<file path="src/rtl/spi_pkg.sv">
// spi_pkg: shared types and constants for the SPI slave.
// State encoding for the frame FSM and the two-bit command field values.
package spi_pkg;

  typedef enum logic [2:0] {
    IDLE,
    CHK_CMD,
    WRITE,
    READ_ADD,
    READ_DATA
  } state_t;

  localparam logic [1:0] WR_ADDR = 2'b00;
  localparam logic [1:0] WR_DATA = 2'b01;
  localparam logic [1:0] RD_ADDR = 2'b10;
  localparam logic [1:0] RD_DATA = 2'b11;

  // True for the states that shift in the body of a frame.
  function automatic logic is_data_state(state_t s);
    return (s == WRITE) || (s == READ_ADD) || (s == READ_DATA);
  endfunction

endpackage

</file>
<file path="src/rtl/spi_slave_if.sv">
// spi_slave_if: SPI pins plus the parallel rx/tx side of the slave.
// frame_err exists only when SPI_SLAVE_FRAME_ERR_EN is defined.
interface spi_slave_if #(
  parameter int unsigned ADDR_SIZE = 8
);
  logic                 SS_n;
  logic                 MOSI;
  logic                 MISO;
  logic [ADDR_SIZE+1:0] rx_data;
  logic                 rx_valid;
  logic [ADDR_SIZE-1:0] tx_data;
  logic                 tx_valid;
`ifdef SPI_SLAVE_FRAME_ERR_EN
  logic                 frame_err;
`endif

`ifdef SPI_SLAVE_FRAME_ERR_EN
  modport slave (
    input  SS_n, MOSI, tx_data, tx_valid,
    output MISO, rx_data, rx_valid, frame_err
  );
  modport master (
    output SS_n, MOSI, tx_data, tx_valid,
    input  MISO, rx_data, rx_valid, frame_err
  );
`else
  modport slave (
    input  SS_n, MOSI, tx_data, tx_valid,
    output MISO, rx_data, rx_valid
  );
  modport master (
    output SS_n, MOSI, tx_data, tx_valid,
    input  MISO, rx_data, rx_valid
  );
`endif

endinterface

</file>
<file path="src/rtl/spi_miso_shifter.sv">
// spi_miso_shifter: parallel-load, MSB-first shift register feeding MISO.
module spi_miso_shifter #(
  parameter int unsigned ADDR_SIZE = 8
) (
  input  logic                 clk,
  input  logic                 rst,
  input  logic                 load,
  input  logic                 shift,
  input  logic [ADDR_SIZE-1:0] din,
  output logic                 dout
);

  logic [ADDR_SIZE-1:0] sr;

  // Load has priority over shift; zeros fill from the bottom.
  always_ff @(posedge clk or posedge rst) begin
    if (rst) begin
      sr <= '0;
    end else if (load) begin
      sr <= din;
    end else if (shift) begin
      sr <= {sr[ADDR_SIZE-2:0], 1'b0};
    end
  end

  assign dout = sr[ADDR_SIZE-1];

endmodule

</file>
<file path="src/rtl/spi_slave.sv">
// spi_slave: SPI slave sampling SS_n/MOSI on clk, framing ADDR_SIZE+2 bits
// (2-bit command + payload) and returning a read word on MISO.
// Optional feature macro: SPI_SLAVE_FRAME_ERR_EN adds the frame_err pulse.
module spi_slave
  import spi_pkg::*;
#(
  parameter int unsigned ADDR_SIZE = 8
) (
  input logic        clk,
  input logic        rst,
  spi_slave_if.slave bus
);

  localparam int unsigned FRAME_W = ADDR_SIZE + 2;
  localparam int unsigned CNT_W   = $clog2(FRAME_W + 1);
  localparam int unsigned TXC_W   = $clog2(ADDR_SIZE + 1);
  localparam logic [CNT_W-1:0] LAST_BIT = CNT_W'(FRAME_W - 1);
  localparam logic [TXC_W-1:0] LAST_TX  = TXC_W'(ADDR_SIZE - 1);

  state_t               state, state_nxt;
  logic                 rd_addr_seen;
  logic                 frame_done;
  logic                 tx_loaded;
  logic                 tx_active;
  logic [CNT_W-1:0]     bit_cnt;
  logic [TXC_W-1:0]     tx_cnt;
  logic [FRAME_W-2:0]   rx_shreg;

  logic                 in_data;
  logic                 abort;
  logic                 capture_last;
  logic                 tx_load;
  logic                 tx_shift;
  logic                 sh_load;
  logic [ADDR_SIZE-1:0] sh_din;
  logic                 sh_dout;

  assign in_data      = is_data_state(state);
  assign abort        = (state != IDLE) && bus.SS_n;
  // The final bit is taken even if SS_n rises on the same sample.
  assign capture_last = in_data && !frame_done && (bit_cnt == LAST_BIT);
  assign tx_load      = (state == READ_DATA) && frame_done && !tx_loaded &&
                        bus.tx_valid && !bus.SS_n;
  assign tx_shift     = (state == READ_DATA) && tx_active && !bus.SS_n;

  // Clearing the shifter on deselect reuses the parallel load with zero data.
  assign sh_load = abort || tx_load;
  assign sh_din  = abort ? '0 : bus.tx_data;

  spi_miso_shifter #(.ADDR_SIZE(ADDR_SIZE)) u_miso_shifter (
    .clk   (clk),
    .rst   (rst),
    .load  (sh_load),
    .shift (tx_shift),
    .din   (sh_din),
    .dout  (sh_dout)
  );

  assign bus.MISO = tx_active & sh_dout;

  // State register.
  always_ff @(posedge clk or posedge rst) begin
    if (rst) state <= IDLE;
    else     state <= state_nxt;
  end

  // Next-state decode; deselect overrides everything outside IDLE.
  always_comb begin
    state_nxt = state;
    if (abort) begin
      state_nxt = IDLE;
    end else begin
      case (state)
        IDLE:    if (!bus.SS_n) state_nxt = CHK_CMD;
        CHK_CMD: begin
          if (!bus.MOSI)        state_nxt = WRITE;
          else if (rd_addr_seen) state_nxt = READ_DATA;
          else                   state_nxt = READ_ADD;
        end
        default: state_nxt = state;
      endcase
    end
  end

  // Frame capture, rx handshake, read-word sequencing and rd_addr_seen.
  always_ff @(posedge clk or posedge rst) begin
    if (rst) begin
      bus.rx_data  <= '0;
      bus.rx_valid <= 1'b0;
      rd_addr_seen <= 1'b0;
      frame_done   <= 1'b0;
      tx_loaded    <= 1'b0;
      tx_active    <= 1'b0;
      bit_cnt      <= '0;
      tx_cnt       <= '0;
      rx_shreg     <= '0;
`ifdef SPI_SLAVE_FRAME_ERR_EN
      bus.frame_err <= 1'b0;
`endif
    end else begin
      bus.rx_valid <= 1'b0;
`ifdef SPI_SLAVE_FRAME_ERR_EN
      bus.frame_err <= 1'b0;
`endif
      if (capture_last) begin
        bus.rx_data  <= {rx_shreg, bus.MOSI};
        bus.rx_valid <= 1'b1;
        frame_done   <= 1'b1;
        if (state == READ_ADD) rd_addr_seen <= 1'b1;
      end

      if (abort) begin
        bit_cnt    <= '0;
        tx_cnt     <= '0;
        frame_done <= 1'b0;
        tx_loaded  <= 1'b0;
        tx_active  <= 1'b0;
`ifdef SPI_SLAVE_FRAME_ERR_EN
        if (!frame_done && !capture_last) bus.frame_err <= 1'b1;
`endif
      end else begin
        if (state == CHK_CMD) begin
          rx_shreg <= {rx_shreg[FRAME_W-3:0], bus.MOSI};
          bit_cnt  <= CNT_W'(1);
        end else if (in_data && !frame_done && !capture_last) begin
          rx_shreg <= {rx_shreg[FRAME_W-3:0], bus.MOSI};
          bit_cnt  <= bit_cnt + CNT_W'(1);
        end

        if (tx_load) begin
          tx_loaded <= 1'b1;
          tx_active <= 1'b1;
          tx_cnt    <= '0;
        end else if (tx_shift) begin
          tx_cnt <= tx_cnt + TXC_W'(1);
          if (tx_cnt == LAST_TX) begin
            tx_active    <= 1'b0;
            rd_addr_seen <= 1'b0;
          end
        end
      end
    end
  end

endmodule

</file>
<file path="src/flat_wrapper.sv">
// flat-port wrapper written by rule: the top's interface ports become plain ports
module spi_slave_flat import spi_pkg::*;
#(
  parameter int unsigned ADDR_SIZE = 8
)
  (clk, rst, bus_SS_n, bus_MOSI, bus_tx_data, bus_tx_valid, bus_MISO, bus_rx_data, bus_rx_valid);
  spi_slave_if #(.ADDR_SIZE(ADDR_SIZE)) bus_i ();
  input logic clk;
  input logic rst;
  input wire logic [$bits(bus_i.SS_n)-1:0] bus_SS_n;
  input wire logic [$bits(bus_i.MOSI)-1:0] bus_MOSI;
  input wire logic [$bits(bus_i.tx_data)-1:0] bus_tx_data;
  input wire logic [$bits(bus_i.tx_valid)-1:0] bus_tx_valid;
  output wire logic [$bits(bus_i.MISO)-1:0] bus_MISO;
  output wire logic [$bits(bus_i.rx_data)-1:0] bus_rx_data;
  output wire logic [$bits(bus_i.rx_valid)-1:0] bus_rx_valid;
  assign bus_i.SS_n = bus_SS_n;
  assign bus_i.MOSI = bus_MOSI;
  assign bus_i.tx_data = bus_tx_data;
  assign bus_i.tx_valid = bus_tx_valid;
  assign bus_MISO = bus_i.MISO;
  assign bus_rx_data = bus_i.rx_data;
  assign bus_rx_valid = bus_i.rx_valid;
  spi_slave #(.ADDR_SIZE(ADDR_SIZE)) u_core (.clk(clk), .rst(rst), .bus(bus_i));
endmodule
</file>
<file path="config.mk">
export PLATFORM = ihp-sg13g2
export DESIGN_NAME = spi_slave_flat
export DESIGN_NICKNAME = d
export VERILOG_FILES = /design/src/rtl/spi_pkg.sv /design/src/rtl/spi_slave_if.sv /design/src/rtl/spi_miso_shifter.sv /design/src/rtl/spi_slave.sv /design/src/flat_wrapper.sv
export SDC_FILE = /design/constraint.sdc
export NUM_CORES = 1
export LEC_CHECK = 0
export BUFFER_PORTS_ARGS = -buffer_cell sg13g2_buf_2
export CAP_MARGIN = 0
export CORE_MARGIN = 22
export CORE_UTILIZATION = 51
export DETAILED_ROUTE_END_ITERATION = 12
export PLACE_DENSITY = 0.77
export SYNTH_ARGS = -nofsm -noshare
export SYNTH_HDL_FRONTEND = slang
export SYNTH_SLANG_ARGS = --single-unit
</file>
<file path="constraint.sdc">
create_clock -name clk -period 1.2 [get_ports clk]
set_input_delay 0.12 -clock clk [delete_from_list [all_inputs] [get_ports clk]]
set_output_delay 0.12 -clock clk [all_outputs]
set_load 0.02 [all_outputs]
</file>
==> impl_metrics.toml, run 1 <==
[status]
outcome = "finished, final reports clean"

[placement]
port_buffers = 24
place_congestion = 0.4869
place_ws_ps = 44.98
dp_hpwl_mm = 4.068
place_area_um2 = 3852

[synth]
synth.ff_latch_count = 43
ys_warn_count = 1
synthesis.nets = 193
syn_avg_cell_area_um2 = 19.56
yosysSeqAreaShare = 0.5985
synth_cell_types = 24
syn-cell-area_um2 = 3520
syn_inst = 180

[floorplanning]
dieArea_um2 = 16150
start_util = 0.5371
die_x_um = 127.1
nWellTaps = 0
die_h_um = 127.1
coreArea_um2 = 6554
rows = 21
pin_count = 25

[finish]
final_nets = 245
antennaDiodeCount = 0
final_util = 0.6154
area_delta_synth_final_pct = 14.59
layout-drive-gt1-share = 0.1957
final_area_um2 = 4033

[clocking]
cts_buffers = 9
cts_hold_buf = 0
clk_latency_ps = 230
clock_sinks = 43
cts_max_level = 3
cts_root_buf = "buf_4"
cts_tree = "built"
clk_pin_slew_ps = 40
cts_buffer_depth = 2

[timing]
fin_crit_ps = 1130
finalCritPeriodShare = 0.9416
finalHoldViolCount = 0
worst_pin_slew_ps = 204.3
drv_fanout = 0
finalWorstSetupSlack_ps = 70.08
worst_slew_margin_rel = 0.9185
slew_viol_final = 0
final.setup_skew_ps = 5.683
setup_violations = 0
max_freq_mhz = 885.0

[setup_path]
required_ps = 1300
crit_type = "flip-flop to flip-flop"
rr_worst_depth = 7
path_max_fanout = 8
worstSetupStartpointType = "flip-flop"
endpoint_kind = "flip-flop"
cp.arrival_ps = 1230

[drt]
viasPerCell = 5.753
first_iter_violations = 68
wl_per_cell_um = 22.90
wl_mm = 5.382
drt_first_pass_iters = 4
vias = 1352
ant_nets = 0
drc_errors = 0

[power_and_ir_drop]
powerDensity_nw_per_um2 = 863.9
p_int_mw = 2.841
p_clk_frac = 0.172
comb_power_share = 0.118
p_sw_mw = 0.6434
p_leak_nw = 178.9
ir_drop_mv = 4.956
netSwitchingFraction = 0.1846
seq_power_share = 0.710

[worst_hold_path]
min_path_type = "input port to flip-flop"
hold_path_depth = 3

[global_routing]
track_usage = 0.04856
grt_max_degree = 9
grt_pass1_wl_mm = 8.438
overflow = 0
antenna_found_initial = 0
grt_pass1_vias = 1399

[flow_run]
cap_viol_max_count = 0
==> timing repair <==
item | CTS | global route
setup buffers | 0 | 1
endpoints found under the setup margin | 0 | 20
gates resized for setup | 0 | 4
==> worst max-delay path, cell delays in order, from the launching register on <==
cell and delay [ps]:
dfrbpq_1 220, nor2_2 130, nand2_1 130, o21ai_1 80, buf_1 160, buf_4 150
o21ai_1 60, a22oi_1 80
==> per-layer routing <==
metal,vias up,global-route usage,routed length [µm]
Metal5,-,0,0
Metal4,0,0,107
Metal3,22,0.08064,2406
Metal2,581,0.1181,2867
Metal1,749,-,-
==> sequential cells by signal, summed over array words and instances (netlist names) <==
signal / cells
u_core.tx_cnt: 4
u_core.u_miso_shifter.sr: 8
u_core.bus.rx_valid: 1
u_core.state: 3
u_core.bus.rx_data: 10
u_core.frame_done: 1
u_core.tx_loaded: 1
u_core.rx_shreg: 9
u_core.rd_addr_seen: 1
u_core.tx_active: 1
u_core.bit_cnt: 4
==> cell families (layout without fill, tap and decap cells) <==
logic type | Yosys count | after routing | synth area share
AO/OA/AOI/OAI | 31 | 31 | 0.08908
flip-flops | 43 | 43 | 0.5985
multiplexers | 19 | 19 | 0.09795
buffers and inverters | 23 | 78 | 0.04897
AND/OR/NAND/NOR | 58 | 58 | 0.1407
XOR/XNOR | 6 | 6 | 0.02474
==> cell usage in the layout, fill, tap and decap left out, drive strengths merged <==
cell type,instances
mux2,19
nor3,2
nand3,6
xor2,1
inv,21
nand4,2
or2,1
nor2b,6
and3,2
a21o,4
xnor2,5
a22oi,10
and2,8
o21ai,13
or4,1
buf,57
dfrbpq,43
nor4,1
nand2,18
a21oi,4
nor2,11
==> area by class of cell <==
type | instances | area, µm²
Sequential cell | 43 | 2107
Clock buffer | 9 | 130.6
Inverter | 16 | 87.09
Multi-Input combinational cell | 114 | 1245
Clock inverter | 5 | 27.22
Fill cell | 338 | 2520
Timing Repair Buffer | 48 | 437.3
==> power by group through the flow <==
| stage | clock network (mW) | logic (mW) | registers (mW) |
|---|---|---|---|
| after global placement | 0 | 0.392 | 2.50 |
| final | 0.598 | 0.411 | 2.47 |
| after floorplan | 0 | 0.318 | 2.46 |
| after global routing | 0.666 | 0.460 | 2.50 |
| after CTS | 0.613 | 0.406 | 2.48 |
| after detailed placement | 0 | 0.404 | 2.50 |
==> through the flow <==
| stage | setup TNS (ps) | power [mW] | hold slack, ps | std cells |
|---|---|---|---|---|
| 6_report | 0 | 3.485 | 56.40 | 235 |
| 5_1_grt | -34.08 | 3.624 | 34.01 | 235 |
| 4_1_cts | 0 | 3.498 | 47.07 | 234 |
| 3_5_place_dp | 0 | 2.908 | 287.6 | 220 |
| 3_3_place_gp | 0 | 2.890 | 281.4 | 220 |
| 2_1_floorplan | 0 | 2.779 | 224.2 | 180 |
==> path summary, 6_finish.rpt <==
path,startpoint,endpoint,slack (ps)
hold reg to reg,u_core.u_miso_shifter.sr[7],u_core.u_miso_shifter.sr[7],300
max in group asynchronous,rst,u_core.u_miso_shifter.sr[3],650
hold / removal,bus_tx_data[7],u_core.u_miso_shifter.sr[7],60
setup reg to reg,u_core.state[1],u_core.u_miso_shifter.sr[2],70
min in group asynchronous,rst,u_core.bus.rx_data[2],260
setup / recovery,u_core.state[1],u_core.u_miso_shifter.sr[2],70
==> cells in the mapped netlist (all sizes together) <==
cell type / n / area (µm²)
nor2: 11 / 83.46
nor4: 1 / 10.89
a21o: 4 / 50.80
nand2: 18 / 130.6
and3: 2 / 25.40
xor2: 1 / 14.52
or2: 1 / 9.072
nor2b: 6 / 54.43
nor3: 2 / 18.14
a22oi: 10 / 108.5
o21ai: 13 / 117.9
mux2: 19 / 344.7
inv: 16 / 87.09
dfrbpq: 43 / 2107
or4: 1 / 14.52
a21oi: 4 / 36.29
xnor2: 5 / 72.58
buf: 7 / 85.28
nand3: 6 / 54.43
nand4: 2 / 21.77
and2: 8 / 72.58
Note: power is estimated with default switching activity, not from simulation.
==> inputs of run 2 (changes only) <==
Settings changed: CORE_UTILIZATION 51 to 60, PLACE_DENSITY 0.77 to 0.85.
Clock period 1.2 ns to 1.3 ns, I/O delays scaled along.
==> run 2 against run 1 <==
  * Wire length decreased by 0.50%
  * Critical path depth fell by 1
  * Flip-flop and latch count is the same
  * Clock power down 9.0%
  * Die area shrank 9.9%
  * Cell count decreased by 3.8%
  * Final area down 2.0%
  * Core utilization increased by 7.0 points
==> impl_metrics.toml, run 2 (synthesis gave the netlist of run 1 again) <==
[placement]
place_area_um2 = 3792
port_buffers = 24
place_congestion = 0.4999
dp_hpwl_mm = 4.280
dp_cells = 212

[setup_path]
rrSetupSlack_ps = 80
required_ps = 1400
path_max_fanout = 8
crit_type = "flip-flop to flip-flop"
cp.arrival_ps = 1320
endpoint_kind = "flip-flop"
worstSetupStartpointType = "flip-flop"

[power_and_ir_drop]
ir_drop_mv = 4.471
powerDensity_nw_per_um2 = 811.3
p_leak_nw = 137.9

[finish]
layout_commonest_cell = "dfrbpq_1"
area_delta_synth_final_pct = 12.32
largest_registers = "u_core.bus.rx_data (10), u_core.rx_shreg (9), u_core.u_miso_shifter.sr (8)"
final_cell_mix = "dfrbpq_1 (43), buf_2 (28), inv_1 (21)"
final_area_um2 = 3954
regMostFlops = "u_core.bus.rx_data"
antennaDiodeCount = 0
layout-drive-gt1-share = 0.1814
largest_register_ff_count = 10
final_nets = 236
stdcell_count = 226

[global_routing]
overflow = 0
track_usage = 0.05513
grt_max_degree = 9
grt_pass1_wl_mm = 8.611
antenna_found_initial = 0
grt_pass1_vias = 1418

[clocking]
cts_setup_buffers = 0
cts_tree = "built"
clk_latency_ps = 220
cts_buffer_depth = 2
clk_pin_slew_ps = 40
cts_root_buf = "buf_4"
cts_buffers = 9
cts_max_level = 3
clock_sinks = 43

[drt]
viasPerCell = 6.142
first_iter_violations = 59
wl_per_cell_um = 23.69
wl_mm = 5.355
vias = 1388
ant_nets = 0
drt_first_pass_iters = 4
drc_errors = 0

[floorplanning]
coreArea_um2 = 5770
pin_count = 25
start_util = 0.6101
nWellTaps = 0
die_x_um = 120.6
rows = 20
die_h_um = 120.6
dieArea_um2 = 14540

[timing]
slew_viol_final = 0
finalHoldViolCount = 0
setup_violations = 0
whs_ps = 67.53
rsz0062_at_grt = "false"
finalCritPeriodShare = 0.9368
max_freq_mhz = 821.2
worst_slew_margin_rel = 0.9093
final.setup_skew_ps = 4.302
worst_pin_slew_ps = 227.3
fin_crit_ps = 1218
drv_fanout = 0
setup_tns_ps = 0

[status]
outcome = "finished, final reports clean"

[flow_run]
cap_viol_max_count = 0

[worst_hold_path]
min_path_type = "input port to flip-flop"
## run 2: final timing paths
kind / startpoint / to / depth (start not counted)
min in group asynchronous: rst / u_core.bus.rx_data[0] / 2
worst min-delay path: bus_SS_n / u_core.state[0] / 2
worst max-delay path: u_core.state[0] / u_core.rx_shreg[6] / 6
max in group asynchronous: rst / u_core.u_miso_shifter.sr[1] / 4
worst min register to register: u_core.u_miso_shifter.sr[2] / u_core.u_miso_shifter.sr[2] / 2
worst max register to register: u_core.state[0] / u_core.rx_shreg[6] / 6
## run 2: layout make-up
class | instances | area, µm²
Sequential cell | 43 | 2107
Fill cell | 258 | 1816
Multi-Input combinational cell | 114 | 1245
Timing Repair Buffer | 39 | 357.4
Clock buffer | 9 | 130.6
Inverter | 16 | 87.09
Clock inverter | 5 | 27.22
## run 2: per-layer routing
| layer | global-route usage | vias to the layer above | routed length [µm] |
|---|---|---|---|
| Metal3 | 0.07735 | 37 | 2253 |
| Metal4 | 0 | 0 | 228 |
| Metal2 | 0.1532 | 613 | 2872 |
| Metal5 | 0 | - | 0 |
| Metal1 | - | 738 | - |
## run 2: where the power goes
| part | switching, mW | internal, mW |
|---|---|---|
| Sequential | 0.136 | 2.16 |
| Combinational | 0.181 | 0.185 |
| Clock | 0.278 | 0.266 |
| Total | 0.596 | 2.61 |
## run 2: repair_timing
action / in CTS / in global routing
resized for setup: 0 / 1
setup endpoints to repair: 0 / 7
hold buffers: 0 / 0
## run 2: worst max-delay path, cell delays in order, from the launching register on
cell and delay, ps:
dfrbpq_1 270, nor2_2 110, a22oi_1 160, or2_1 130, a21o_1 130, buf_4 130
mux2_1 170
## run 2: metrics by stage
step	total power [mW]	worst slack [ps]	utilization
after floorplan	2.565	198.3	-
after CTS	3.223	40.03	0.6846
after global placement	2.650	154.9	0.6572
after detailed placement	2.686	52.97	0.6572
after global routing	3.331	5.717	0.6852
final	3.207	82.22	0.6852
==> inputs of run 3 (changes only) <==
==> constraint.sdc (replaced) <==
create_clock -name clk -period 1.3 [get_ports clk]
set_input_delay 0.065 -clock clk [delete_from_list [all_inputs] [get_ports clk]]
set_output_delay 0.065 -clock clk [all_outputs]
set_load 0.02 [all_outputs]
==> run 3 against run 2 <==
  * Critical path type unchanged
  * Wire length down 0.39%
  * Die area is the same
  * Highest routed layer unchanged
  * Combinational power is 3% higher
  * Fmax increased by 0.25%
  * Non-clock buffer count grew 2
  * First-iteration DRC count down 3.4%
  * Clock-buffer cell count unchanged
  * Cell count grew 0.88%
  * Sequential power about the same
  * Critical path depth is the same
  * Critical endpoint is now u_core.rx_shreg[4]
  * Flip-flop and latch count stayed put
==> impl_metrics.toml, run 3 (synthesis gave the netlist of run 1 again) <==
[setup_path]
crit_chain = "nor2b_1 > and3_2 > or2_1 > a21o_1 > buf_4 > mux2_1"
path_max_fanout = 8
worstSetupStartpointType = "flip-flop"
path_buf_inv = 1
cp.arrival_ps = 1310
endpoint_kind = "flip-flop"
crit_family = "simple AND/OR/NAND/NOR gates"
slowest_stage = "dfrbpq_1"
crit_type = "flip-flop to flip-flop"
required_ps = 1400
critPathMaxStageDelay_ps = 200

[finish]
final_cell_mix = "dfrbpq_1 (43), buf_2 (26), inv_1 (21)"
area_delta_synth_final_pct = 13.61
antennaDiodeCount = 0
layout_commonest_cell = "dfrbpq_1"
largest_registers = "u_core.bus.rx_data (10), u_core.rx_shreg (9), u_core.u_miso_shifter.sr (8)"
regMostFlops = "u_core.bus.rx_data"
fillers = 258
final_nets = 238
final_area_um2 = 3999
largest_register_ff_count = 10
stdcell_count = 228
layout-drive-gt1-share = 0.1798

[global_routing]
antenna_found_initial = 0
grt_max_degree = 9
overflow = 0
track_usage = 0.05484
grt_pass1_wl_mm = 8.712
grt_pass1_vias = 1441

[clocking]
clk_latency_ps = 220
cts_max_level = 3
cts_tree = "built"
clk_pin_slew_ps = 40
cts_buffer_depth = 2
cts_buffers = 9
clock_sinks = 43
cts_root_buf = "buf_4"

[power_and_ir_drop]
powerDensity_nw_per_um2 = 807.3
comb_power_share = 0.117
p_leak_nw = 136.4
p_int_mw = 2.617
netSwitchingFraction = 0.1892
power_mw = 3.228
p_clk_frac = 0.168
p_sw_mw = 0.6108
seq_power_share = 0.714
ir_drop_mv = 4.476

[drt]
metal2_length_mm = 2.875
vias = 1390
wl_per_cell_um = 23.39
ant_nets = 0
drc_errors = 0
wl_mm = 5.334
drt_first_pass_iters = 4
viasPerCell = 6.096
first_iter_violations = 57
wl_metal4_um = 198
route.metal3.wl_mm = 2.260

[timing]
setup_violations = 0
drv_fanout = 0
worst_pin_slew_ps = 233.3
fin_crit_ps = 1215
whs_ps = 15.74
finalHoldViolCount = 0
finalCritPeriodShare = 0.9344
setup_tns_ps = 0
slew_viol_final = 0
rsz0062_at_grt = "false"
worst_slew_margin_rel = 0.9070
final.setup_skew_ps = 4.091
max_freq_mhz = 823.2

[floorplanning]
coreArea_um2 = 5770
dieArea_um2 = 14540
nWellTaps = 0
die_h_um = 120.6
die_x_um = 120.6
start_util = 0.6101
rows = 20
pin_count = 25

[placement]
port_buffers = 24
dp_cells = 210
place_congestion = 0.5011
dp_hpwl_mm = 4.182
place_area_um2 = 3781

[worst_hold_path]
min_path_type = "input port to flip-flop"

[status]
outcome = "finished, final reports clean"

[flow_run]
cap_viol_max_count = 0
-- run 3: cell count changes in the layout (fill, tap and decap cells not counted), sizes merged --
cell	previous run	this run
dlygate4sd3	0	3
buf	48	47
-- run 3: timing repair --
item                                   in CTS  in global routing
resized for setup                           0                  2
setup endpoints to repair                   0                 15
setup buffers                               0                  1
endpoints found under the hold margin       0                  3
hold buffers                                0                  3
-- run 3: layout make-up --
type | count | area, µm² | share of cell area
timing repair buffer | 41 | 402.8 | 0.1007
inverter | 16 | 87.09 | 0.02178
clock inverter | 5 | 27.22 | 0.006806
sequential | 43 | 2107 | 0.5268
multi-input combinational | 114 | 1245 | 0.3113
clock buffer | 9 | 130.6 | 0.03267
-- run 3: through the flow --
step	setup slack, ps	util
4_1_cts	34.92	0.6827
3_3_place_gp	155.1	0.6553
3_5_place_dp	51.23	0.6553
2_1_floorplan	198.3	-
6_report	85.24	0.6931
5_1_grt	3.717	0.6931
-- run 3: metal layers --
metal | global-route usage | part of all wire | vias to the layer above
Metal5 | 0 | 0 | -
Metal4 | 0.001340 | 0.037 | 0
Metal3 | 0.08086 | 0.42 | 38
Metal2 | 0.1458 | 0.54 | 616
Metal1 | - | - | 736
-- run 3: worst paths after layout --
path / startpoint / to / slack (ps) / depth (start not counted)
min: bus_tx_data[5] / u_core.u_miso_shifter.sr[5] / 20 / 3
max reg2reg: u_core.bit_cnt[3] / u_core.rx_shreg[4] / 90 / 6
min reg2reg: u_core.u_miso_shifter.sr[2] / u_core.u_miso_shifter.sr[2] / 300 / 2
max in group asynchronous: rst / u_core.u_miso_shifter.sr[1] / 740 / 4
max: u_core.bit_cnt[3] / u_core.rx_shreg[4] / 90 / 6
min in group asynchronous: rst / u_core.bit_cnt[2] / 210 / 2
-- run 3: power groups by stage --
stage | Sequential (mW) | Clock [mW] | Combinational (mW)
floorplan | 2.27 | 0 | 0.294
global placement | 2.31 | 0 | 0.341
detailed placement | 2.33 | 0 | 0.361
CTS | 2.31 | 0.560 | 0.364
global route | 2.33 | 0.608 | 0.418
finish | 2.31 | 0.544 | 0.379
-- run 3: worst reg2reg max path: cells and delay by family, from the launching register on --
family | cells | stage delay [ps]
buffers and inverters | 1 | 140
DFF | 1 | 200
and+or+nand+nor | 3 | 450
AOI/OAI and AO/OA | 1 | 140
muxes | 1 | 170
